[src/rtl/nonogram_solver.sv]
// Line-constraint checker/propagator for a SIZE x SIZE nonogram board.
// Optional macro SOLVER_CONTRADICTION_EN adds a sticky contradiction output.
module nonogram_solver #(
  parameter int SIZE = 3,
  parameter int LIW  = 3,
  parameter int ONW  = 4
) (
  input  logic                       clk,
  input  logic                       rst,
  input  logic [SIZE-1:0]            option,
  input  logic [LIW-1:0]             line_ind,
  input  logic                       valid_op,
  input  logic                       row,
  input  logic [ONW-1:0]             option_num,
  output logic [SIZE-1:0][SIZE-1:0]  assigned,
  output logic [SIZE-1:0][SIZE-1:0]  known,
  output logic                       put_back_to_FIFO,
  output logic [ONW-1:0]             new_option_num,
`ifdef SOLVER_CONTRADICTION_EN
  output logic                       contradiction,
`endif
  output logic                       valid_out
);

  typedef enum logic {IDLE, EVAL} state_t;

  state_t                    state_q, state_d;
  logic [SIZE-1:0]           opt_q, opt_d;
  logic [LIW-1:0]            line_q, line_d;
  logic                      row_q, row_d;
  logic [ONW-1:0]            num_q, num_d;
  logic [LIW-1:0]            prev_line_q, prev_line_d;
  logic                      new_line_q, new_line_d;
  logic [SIZE-1:0]           and_acc_q, and_acc_d;
  logic [SIZE-1:0]           or_acc_q, or_acc_d;
  logic                      any_ok_q, any_ok_d;
  logic [SIZE-1:0][SIZE-1:0] assigned_q, assigned_d;
  logic [SIZE-1:0][SIZE-1:0] known_q, known_d;
  logic                      put_q, put_d;
  logic [ONW-1:0]            nnum_q, nnum_d;
  logic                      vout_q, vout_d;
  logic                      contra_q, contra_d;

  logic [SIZE-1:0] line_known, line_val;
  logic            consistent, line_start, last;
  logic [SIZE-1:0] and_n, or_n;
  logic            any_n;

  // Gather the decided cells of the latched line into line order.
  always_comb begin
    line_known = '0;
    line_val   = '0;
    for (int r = 0; r < SIZE; r++) begin
      for (int c = 0; c < SIZE; c++) begin
        if (row_q && line_q == LIW'(r)) begin
          line_known[c] = known_q[r][c];
          line_val[c]   = assigned_q[r][c];
        end
        if (!row_q && line_q == LIW'(SIZE + c)) begin
          line_known[r] = known_q[r][c];
          line_val[r]   = assigned_q[r][c];
        end
      end
    end
  end

  always_comb begin
    consistent = ~|(line_known & (line_val ^ opt_q));
    line_start = new_line_q || (line_q != prev_line_q);
    last       = (num_q <= ONW'(1));
    and_n      = line_start ? '1 : and_acc_q;
    or_n       = line_start ? '0 : or_acc_q;
    any_n      = line_start ? 1'b0 : any_ok_q;
    if (consistent) begin
      and_n = and_n & opt_q;
      or_n  = or_n | opt_q;
      any_n = 1'b1;
    end
  end

  always_comb begin
    state_d     = state_q;
    opt_d       = opt_q;
    line_d      = line_q;
    row_d       = row_q;
    num_d       = num_q;
    prev_line_d = prev_line_q;
    new_line_d  = new_line_q;
    and_acc_d   = and_acc_q;
    or_acc_d    = or_acc_q;
    any_ok_d    = any_ok_q;
    assigned_d  = assigned_q;
    known_d     = known_q;
    put_d       = put_q;
    nnum_d      = nnum_q;
    vout_d      = 1'b0;
    contra_d    = contra_q;
    case (state_q)
      IDLE: begin
        if (valid_op) begin
          opt_d   = option;
          line_d  = line_ind;
          row_d   = row;
          num_d   = option_num;
          state_d = EVAL;
        end
      end
      EVAL: begin
        state_d     = IDLE;
        vout_d      = 1'b1;
        put_d       = consistent;
        nnum_d      = (consistent || num_q == '0) ? num_q : num_q - ONW'(1);
        and_acc_d   = and_n;
        or_acc_d    = or_n;
        any_ok_d    = any_n;
        prev_line_d = line_q;
        new_line_d  = last;
        if (last && !any_n) contra_d = 1'b1;
        // Fold into the board; decided cells are never rewritten.
        if (last && any_n) begin
          for (int r = 0; r < SIZE; r++) begin
            for (int c = 0; c < SIZE; c++) begin
              if (((row_q && line_q == LIW'(r)) || (!row_q && line_q == LIW'(SIZE + c)))
                  && !known_q[r][c]) begin
                if (row_q ? and_n[c] : and_n[r]) begin
                  known_d[r][c]    = 1'b1;
                  assigned_d[r][c] = 1'b1;
                end else if (!(row_q ? or_n[c] : or_n[r])) begin
                  known_d[r][c]    = 1'b1;
                  assigned_d[r][c] = 1'b0;
                end
              end
            end
          end
        end
      end
      default: state_d = IDLE;
    endcase
  end

  always_ff @(posedge clk) begin
    if (rst) begin
      state_q     <= IDLE;
      opt_q       <= '0;
      line_q      <= '0;
      row_q       <= 1'b0;
      num_q       <= '0;
      prev_line_q <= '0;
      new_line_q  <= 1'b1;
      and_acc_q   <= '0;
      or_acc_q    <= '0;
      any_ok_q    <= 1'b0;
      assigned_q  <= '0;
      known_q     <= '0;
      put_q       <= 1'b0;
      nnum_q      <= '0;
      vout_q      <= 1'b0;
      contra_q    <= 1'b0;
    end else begin
      state_q     <= state_d;
      opt_q       <= opt_d;
      line_q      <= line_d;
      row_q       <= row_d;
      num_q       <= num_d;
      prev_line_q <= prev_line_d;
      new_line_q  <= new_line_d;
      and_acc_q   <= and_acc_d;
      or_acc_q    <= or_acc_d;
      any_ok_q    <= any_ok_d;
      assigned_q  <= assigned_d;
      known_q     <= known_d;
      put_q       <= put_d;
      nnum_q      <= nnum_d;
      vout_q      <= vout_d;
      contra_q    <= contra_d;
    end
  end

  assign assigned         = assigned_q;
  assign known            = known_q;
  assign put_back_to_FIFO = put_q;
  assign new_option_num   = nnum_q;
  assign valid_out        = vout_q;
`ifdef SOLVER_CONTRADICTION_EN
  assign contradiction    = contra_q;
`else
  logic unused_contra;
  assign unused_contra = contra_q;
`endif

endmodule

[config.mk]
export PLATFORM = asap7
export DESIGN_NAME = nonogram_solver
export DESIGN_NICKNAME = d
export VERILOG_FILES = /design/src/rtl/nonogram_solver.sv
export SDC_FILE = /design/constraint.sdc
export NUM_CORES = 1
export LEC_CHECK = 0
export ABC_AREA = 1
export BUFFER_PORTS_ARGS = -buffer_cell BUFx2_ASAP7_75t_R
export CORE_UTILIZATION = 52
export CORNER = BC
export CTS_CLUSTER_SIZE = 14
export DETAILED_ROUTE_END_ITERATION = 12
export GPL_TIMING_DRIVEN = 0
export PLACE_DENSITY = 0.84
export SETUP_SLACK_MARGIN = 10.0
export SYNTH_ARGS = -nofsm -noshare
export SYNTH_HDL_FRONTEND = slang
export SYNTH_SLANG_ARGS = --single-unit
[constraint.sdc]
# times in ps, capacitances in fF
create_clock -name clk -period 580 [get_ports clk]
set_clock_uncertainty 5 [all_clocks]
set_input_delay 0 -clock clk [delete_from_list [all_inputs] [get_ports clk]]
set_output_delay 0 -clock clk [all_outputs]
set_load 1 [all_outputs]
==> impl_results.md, run 1 <==
- Clock Latency Late Sink: 45 ps
- Crit path max fanout: 8
- Final worst slack: around 240 ps
- Status: completed
- N_diodes: 0
- Die width: 11.89 um
- Drt drc: 0
- First-pass GRT wire length: 1741 um
- CTS root buf: BUFx2
- Sequential cell area fraction in the yosys report: 0.2697
- Vias in the first global route: 3604
- Pre-CTS setup slack: 252.3 ps
- Cell Pwr Density: ~4800 nW/um2
- H-Tree Depth: 2
- Crit path time final: 339.8 ps
- Worst Hold Depth: 5
- Final Hold Viols: 0
- CTS Sinks: 47
- TritonCTS clock tree: done
- Grt total ovfl: 0
- CP endpoint kind: flip-flop
- Avg Cell Area, Syn: 0.1228 um2
- Largest net degree at the start of global routing: 18
- Commonest cells post-synth: NAND2x1 (64), INVx1 (62), DFFHQNx1 (47), AOI21x1 (34), NOR2x1 (32)
- Crit share post-route: 0.5858
- Wire length per cell: about 1.9 um
- Async S/R FF share, synth: 0
- Starting Density: 0.5321
- Die area: 141.3 um2
- Site row count: 36
- Synth top area share: 0.2697
- Clk slew on worst S/H paths: 39 ps
- Mapped Cells: around 410
- Setup bufs post-CTS: 0
- WHS Endpoint: num_q[3]
- Worst Hold Class: primary input to flip-flop
- Routed length on M2: around 400 um
- Final Max Tran Viols: 0
- Max-slew headroom: 0.7573
- Yosys top cell by area: DFFHQNx1
- Util after Layout: 0.6200
- Fraction of layout cells with a size suffix above 1: 0.3065
- P&R area growth vs syn: 16.52%
- Syn_nets: 428
- Worst r2r path cells: 13
- Placer Congestion: 0.5847
- Count leader, synth: NAND2x1
- CTS Buf Count: 5
- Hpwl dp: about 860 um
- Vias/cell: 6.593
- Worst r2r src: row_q
- Total track usage: 0.09867
- Fmax: 2943 MHz
- Port bufs: 37
- Ports: 38
- TNS Setup: 0 ps
- Flop2flop setup slack: 240 ps
- Synth Warn #: 1
- Routed Antenna Nets: 0
- Slew @ Worst Pin: 77.66 ps
- RSZ-0062 raised after global routing: no
- Hold_sp: option_num[3]
- Drt total wl: around 1100 um
- Setup-failing EPs final: 0
- Netlist cell types: 31
- Bufs on Longest Clock Path: 2
- Die Height: 11.89 um
- Critical path arrival: 367 ps
- Largest cells by area after synthesis: DFFHQNx1 (27%), NAND2x1 (11%), NAND3x1 (8.5%), AOI21x1 (7.8%), OAI21x1 (6.7%)
- Peak supply drop: 2.127 mV
- M3 wire len: 584 um
- CP required: roughly 610 ps
- Via count: 3745
- Core Box Area: 95.53 um2
- Critical path class: flip-flop to flip-flop
- Final net count: 509
- CTS resizes: 0
- Total of max-cap violations: 0
- #FFs+latches synth: 47
- Drt first pass iters: 3
- Routed wl M4: 89 um
- Critical Path Start Type: flip-flop
- Top_reg_cell synth: DFFHQNx1
- LEAKAGE: 37.53 nW
- Starting DRT DRC Count: 43
- Mapped cell area: a little over 50 um2
- Design Power: 0.2816 mW
- Reg-to-Reg End: assigned[8]
-- state kept, by name (all words and copies together) (netlist names), 3 cells and up --
register	flops
assigned	9
num_q	4
opt_q	3
prev_line_q	3
and_acc_q	3
known	9
or_acc_q	3
line_q	3
new_option_num	4
-- cells by family after synthesis --
logic type | count (synthesis) | share of synthesized area
XOR/XNOR | 2 | 0.006311
buffers and inverters | 83 | 0.09352
flip-flops | 47 | 0.2697
AO/OA/AOI/OAI | 105 | 0.2424
AND/OR/NAND/NOR | 177 | 0.3881
-- per-stage QoR --
step	std cells	area [um2]	hold WS, ps
after global placement	523	55.62	17.39
after detailed placement	523	55.62	17.62
after floorplan	414	50.83	1.298
after CTS	568	59.22	0.2782
final	568	59.22	2.407
after global routing	568	59.22	1.291
-- where the power goes --
group	total [mW]	internal (mW)	switching, mW
Clock	0.0666	0.0174	0.0492
Combinational	0.0828	0.0302	0.0526
Sequential	0.132	0.128	0.00417
-- how the worst max path moves through the flow --
| stage | startpoint | to | slack [ps] | cells past startpoint |
|---|---|---|---|---|
| floorplan | row_q | assigned[4] | 279 | 13 |
| global placement | row_q | known[4] | 256 | 15 |
| detailed placement | row_q | assigned[4] | 252 | 14 |
| CTS | row_q | assigned[4] | 244 | 14 |
| global route | row_q | assigned[8] | 231 | 14 |
| finish | row_q | assigned[8] | 240 | 13 |
-- placed cells by master, fill, tap and decap left out --
cell type,count
XOR2x2,1
OA211x2,14
NAND2x1,64
DFFHQNx1,47
OAI21x1,29
BUFx6f,4
OR2x2,2
XNOR2x2,1
INVx3,1
AO221x1,1
AND2x2,3
OA21x2,4
INVx6,2
NAND2x2,11
BUFx3,2
INVx2,6
AO22x1,5
NOR3x1,12
AO21x1,8
BUFx2,84
INVx1,62
NAND3x1,27
NOR2x2,12
CKINVDCx5p33,1
NOR2x1,32
INVx5,1
BUFx5,1
AO32x1,1
OAI22x1,9
AOI21x1,34
BUFx12f,1
AND3x1,13
AND2x4,1
-- layout make-up --
cell class	instances	area (um2)
repair buffers	74	5.395
inverters	70	3.251
fillers	493	36.30
plain buffers	13	1.502
well taps	72	2.100
multi-input cells	284	32.37
flip-flops and latches	47	13.71
clock inverters	3	0.5395
clock buffers	5	0.3645
-- layer usage --
metal / vias up / GRT usage / share of wire
M1: 1509 / - / -
M2: 2031 / 0.2087 / 0.36
M3: 187 / 0.2225 / 0.54
M4: 18 / 0.02603 / 0.082
M5: 0 / 0.01767 / 0.018
M6: 0 / 0 / 0
M7: - / 0 / 0
-- timing repair --
action / in CTS / in global routing
hold buffers: 37 / 0
setup endpoints to repair: 0 / 0
endpoints found under the hold margin: 29 / 0
-- critical path: stages (launching register included) --
cell and delay (ps):
DFFHQNx1 65, INVx6 17, NOR2x1 26, NAND2x2 20, OAI22x1 18, NOR2x2 16, NAND2x1 12, NOR2x1 9
OAI21x1 27, AOI21x1 32, NOR2x2 26, NAND3x1 16, OR2x2 21, AOI21x1 8
Note: power is estimated with default switching activity, not from simulation.
==> run 2, diff against run 1 <==
Settings changed: PLACE_DENSITY 0.84 to 0.87.
Clock period 580 ps to 294 ps, I/O delays scaled along.
==> impl_results.md, run 2 (synthesis results as in run 1) <==
- Drt drc: 0
- Worst r2r src: row_q
- Bufs on Longest Clock Path: 2
- Starting Density: 0.5321
- Setup-failing EPs final: 20
- Critical Path Start Type: flip-flop
- CTS Buf Count: 5
- Most common cell after layout, fill and taps aside: BUFx2
- Via count: 4116
- Sw frac: 0.3643
- Logic pwr share: 0.339
- Critical path arrival: 337 ps
- Final Hold Viols: 0
- Finished Layout Cells: 616
- Drt first pass iters: 4
- CP startpoint: row_q
- Most frequent cells in the layout: BUFx2 (84), NAND2x1 (61), INVx1 (56), DFFHQNx1 (46), BUFx3 (40)
- Final worst slack: -15.72 ps
- Crit path max fanout: 5
- Die width: 11.89 um
- Site row count: 36
- CP required: 322 ps
- Clk slew on worst S/H paths: 36 ps
- CTS Sinks: 47
- Vias in the first global route: 3891
- Most common cell type on the critical path: BUFx6f
- Total track usage: 0.1069
- Largest net degree at the start of global routing: 16
- Slew @ Worst Pin: 81.57 ps
- N_diodes: 0
- Fmax: 3229 MHz
- Status: complete, but fails checks
- First-pass GRT wire length: 1891 um
- # fillers: 429
- TritonCTS clock tree: done
- CP endpoint kind: flip-flop
- Clock share of power: 0.214
- Final Max Tran Viols: 0
- Starting DRT DRC Count: 32
- Routed Antenna Nets: 0
- Sw power: between 0.2 and 0.25 mW
- Cell total after placement: 523
- Vias/cell: 6.682
- Hpwl dp: 850.3 um
- Cell Pwr Density: between 8000 and 9000 nW/um2
- Total of max-cap violations: 0
- LEAKAGE: 44.98 nW
- Peak supply drop: between 3 and 4 mV
- TNS Setup: -172.4 ps
- Critical path destination: known[5]
- Worst Hold Class: primary input to flip-flop
- Core Box Area: 95.53 um2
- Die Height: about 12 um
- Port bufs: 37
- CP max stage cell: DFFHQNx2
- Die area: around 140 um2
- Wire length per cell: 1.984 um
- Design Power: between 0.5 and 0.6 mW
- Clock Latency Late Sink: about 44 ps
- H-Tree Depth: 2
- Grt total ovfl: 0
- Placer Congestion: around 0.58
- Final net count: 557
- Share of power burned in registers: 0.446
- Reg-to-Reg End: known[5]
- Worst r2r path cells: 16
- Critical path cell sequence: BUFx6f -> INVx6 -> NAND2x2 -> BUFx3 -> NOR3x1 -> NOR2x1 -> NAND2x1 -> NOR3x1 -> OAI21x1 -> NAND2x2 -> BUFx6f -> OAI21x1 -> AND3x4 -> BUFx6f -> AOI21x1 -> AOI21x1
- RSZ-0062 raised after global routing: yes
- Drt total wl: 1222 um
- P&R area growth vs syn: 28.63%
- P_int: 0.3705 mW
- Max-slew headroom: 0.7451
- Crit path time final: around 310 ps
- Crit share post-route: 1.053
- Worst path max stage delay: 53 ps
- Violated checks: negative setup slack
- Ports: 38
- Fraction of layout cells with a size suffix above 1: 0.4136
- Critical path class: flip-flop to flip-flop
- CTS root buf: BUFx2
- Flop2flop setup slack: -16 ps
run 2: changes by cell type in the layout (fill, tap and decap cells not counted), moves of 4 or more:
cell | before | now
INVx1 | 62 | 56
BUFx6f | 4 | 12
NOR2x1 | 32 | 26
INVx2 | 6 | 11
BUFx3 | 2 | 40
NOR2x2 | 12 | 18
AND3x1 | 13 | 9
run 2: worst max-delay path, delay by kind of cell (launching register included):
| kind | cells | cell delay [ps] |
|---|---|---|
| simple gates | 7 | 108 |
| buf+inv | 5 | 74 |
| compound gates | 4 | 52 |
| flops | 1 | 53 |
run 2: cell type report:
| type | instances | area [um2] | share of cell area |
|---|---|---|---|
| flip-flops and latches | 47 | 13.72 | 0.2099 |
| well taps | 72 | 2.100 | 0.03211 |
| clock inverters | 2 | 0.1895 | 0.002899 |
| repair buffers | 122 | 10.12 | 0.1548 |
| plain buffers | 13 | 1.473 | 0.02252 |
| clock buffers | 6 | 0.4811 | 0.007360 |
| multi-input cells | 284 | 33.87 | 0.5181 |
| inverters | 70 | 3.426 | 0.05241 |
run 2: power groups by stage:
stage / clock network [mW] / registers, mW / logic [mW]
floorplan: 0 / 0.269 / 0.129
global placement: 0 / 0.270 / 0.148
detailed placement: 0 / 0.270 / 0.150
CTS: 0.124 / 0.260 / 0.186
global route: 0.131 / 0.261 / 0.203
finish: 0.125 / 0.260 / 0.198
run 2: repair_timing:
action,in CTS,in global routing
gates resized for setup,22,10
hold buffers,37,0
hold endpoints to repair,29,0
pin swaps,48,25
endpoints found under the setup margin,24,27
setup buffers,36,12
run 2: metrics by stage:
step / hold WS [ps] / worst slack, ps / utilization / area, um2
global placement: 17.42 / -19.49 / 0.5839 / 55.78
global route: 0.7022 / -22.68 / 0.6844 / 65.38
finish: 1.851 / -15.72 / 0.6844 / 65.38
CTS: 2.647 / -2.376 / 0.6651 / 63.54
detailed placement: 17.52 / -23.92 / 0.5839 / 55.78
floorplan: 1.298 / 2.449 / - / 50.99
run 2: how the worst min path moves through the flow:
stage | from | end | cells after the start
after floorplan | rst | valid_out | 1
after global placement | option_num[2] | num_q[2] | 2
after detailed placement | option[1] | opt_q[1] | 2
after CTS | rst | known[2] | 5
after global routing | rst | known[6] | 5
final | rst | known[6] | 5
run 2: routing by layer:
layer | global-route usage | up-vias | routed length (um)
M1 | - | 1600 | -
M2 | 0.2219 | 2227 | 407
M3 | 0.2392 | 258 | 659
M4 | 0.02834 | 31 | 123
M5 | 0.02636 | 0 | 32
M6 | 0 | 0 | 0
M7 | 0 | - | 0
==> run 3, diff against run 2 <==
Settings changed: CORE_MARGIN set to 0.5.
==> impl_results.md, run 3 (synthesis results as in run 1) <==
- Via count: roughly 4200
- DP Area: between 50 and 60 um2
- Slew @ Worst Pin: 76.22 ps
- Fraction of layout cells with a size suffix above 1: 0.4132
- TritonCTS clock tree: done
- Max-slew headroom: 0.7618
- Critical Path Stages: 14
- Vias/cell: 6.729
- CP endpoint kind: flip-flop
- Most common cell type on the critical path: NOR2x2
- Total track usage: 0.1207
- Status: complete, but fails checks
- Critical Path Start Type: flip-flop
- Bufs on Longest Clock Path: 2
- Critical path arrival: 326 ps
- Most common cell after layout, fill and taps aside: BUFx2
- Worst r2r path cells: 14
- Total of max-cap violations: 0
- Die Height: between 10 and 15 um
- Largest net degree at the start of global routing: 15
- Core Box Area: between 90 and 100 um2
- Cell Pwr Density: between 9000 and 10000 nW/um2
- LEAKAGE: 45.98 nW
- Hpwl dp: 828.7 um
- CP max stage cell: DFFHQNx2
- Hold Slack: around 4.8 ps
- Worst Hold Class: primary input to flip-flop
- Final worst slack: -7.187 ps
- P&R area growth vs syn: 30.18%
- CTS root buf: BUFx2
- Crit path time final: 301.2 ps
- Die area: 118.5 um2
- First-pass GRT wire length: 1839 um
- CTS Buf Count: 5
- Violated checks: negative setup slack
- H-Tree Depth: 2
- Clk slew on worst S/H paths: 34 ps
- Final Max Tran Viols: 0
- Starting Density: 0.5321
- Peak supply drop: 3.365 mV
- Drt drc: 0
- Worst Hold Depth: 5
- Setup-failing EPs final: 17
- Crit path max-delay family: simple AND/OR/NAND/NOR gates
- N_diodes: 0
- Grt total ovfl: 0
- Routed Antenna Nets: 0
- Vias in the first global route: 3908
- Starting DRT DRC Count: 35
- Die width: between 10 and 15 um
- Drt first pass iters: 5
- Multi-input combinational cell area: 33.88 um2
- Placer Congestion: 0.5605
- Final Hold Viols: 0
- Critical path cell sequence: BUFx3 -> NOR2x2 -> BUFx6f -> NAND2x2 -> OAI22x1 -> NOR2x2 -> NAND2x1 -> NOR2x1 -> OAI21x1 -> AOI21x1 -> NOR2x2 -> NAND3x1 -> OR2x2 -> AOI21x1
- Worst path max stage delay: around 58 ps
- Port bufs: 37
- Worst path bufs/invs: 2
- Final net count: between 500 and 600
- Most frequent cells in the layout: BUFx2 (85), NAND2x1 (61), INVx1 (58), DFFHQNx1 (46), BUFx3 (43)
- # fillers: 396
- FF/Latch Area: 13.72 um2
- CP required: 319 ps
- Ports: 38
- Wire length per cell: 1.973 um
- Critical path class: flip-flop to flip-flop
- CTS Sinks: 47
- Crit path max fanout: 4
- Fmax: 3320 MHz
- Clock Latency Late Sink: between 40 and 50 ps
- Crit share post-route: 1.024
- Fin area: 66.16 um2
- Site row count: 36
- RSZ-0062 raised after global routing: yes
- Drt total wl: about 1200 um
==> run 3: cell types whose count changed in the layout (fill, tap and decap cells not counted), moves of 3 or more <==
cell and delta:
INVx2 -3, NAND3x1 -3, BUFx3 +3, NAND3x2 +3
==> run 3: repair_timing <==
item                                   CTS  global route
hold buffers                            37             0
setup buffers                           33            18
pin swaps                               28            26
setup endpoints to repair               24            20
cloned                                   0             0
resized for setup                       23             9
endpoints found under the hold margin   29             0
==> run 3: layer usage <==
| layer | wire length [um] | track usage | vias to the layer above |
|---|---|---|---|
| M3 | 679 | 0.2737 | 231 |
| M7 | 0 | 0 | - |
| M6 | 0 | 0 | 0 |
| M5 | 29 | 0.02844 | 0 |
| M2 | 416 | 0.2541 | 2298 |
| M1 | - | - | 1606 |
| M4 | 95 | 0.02210 | 30 |
==> run 3: layout make-up <==
type                            instances  share of cell area
Inverter                               70             0.05245
Clock buffer                            8             0.01675
Buffer                                 13             0.02226
Sequential cell                        47              0.2074
Multi-Input combinational cell        284              0.5121
Timing Repair Buffer                  125              0.1573
Tap cell                               72             0.03173
==> run 3: path summary, 6_finish.rpt <==
check	endpoint	startpoint	slack [ps]
worst max-delay path	assigned[8]	row_q	-7
worst min-delay path	known[8]	rst	5
worst max register to register	assigned[8]	row_q	-7
worst min register to register	known[4]	known[4]	33
==> run 3: tightest hold or removal path, cell delays in order <==
cell     delay (ps)
BUFx2            10
BUFx2            12
BUFx2            14
BUFx5            21
AOI21x1           8
==> run 3: per-stage QoR <==
stage	utilization	power (mW)	setup TNS [ps]	setup WS [ps]	std cells
after detailed placement	0.5839	0.4197	-283.7	-23.40	523
after global placement	0.5839	0.4176	-212.4	-19.64	523
after global routing	0.6926	0.6514	-191.4	-14.05	619
after floorplan	-	0.3982	0	2.449	414
after CTS	0.6653	0.6251	-5.411	-2.243	601
final	0.6926	0.6402	-72.17	-7.187	619
==> run 3: power by group <==
group          internal [mW]  switching (mW)  leakage [nW]
clock                 0.0960          0.0819         0.946
sequential             0.252         0.00786          7.69
combinational         0.0830           0.119          37.3
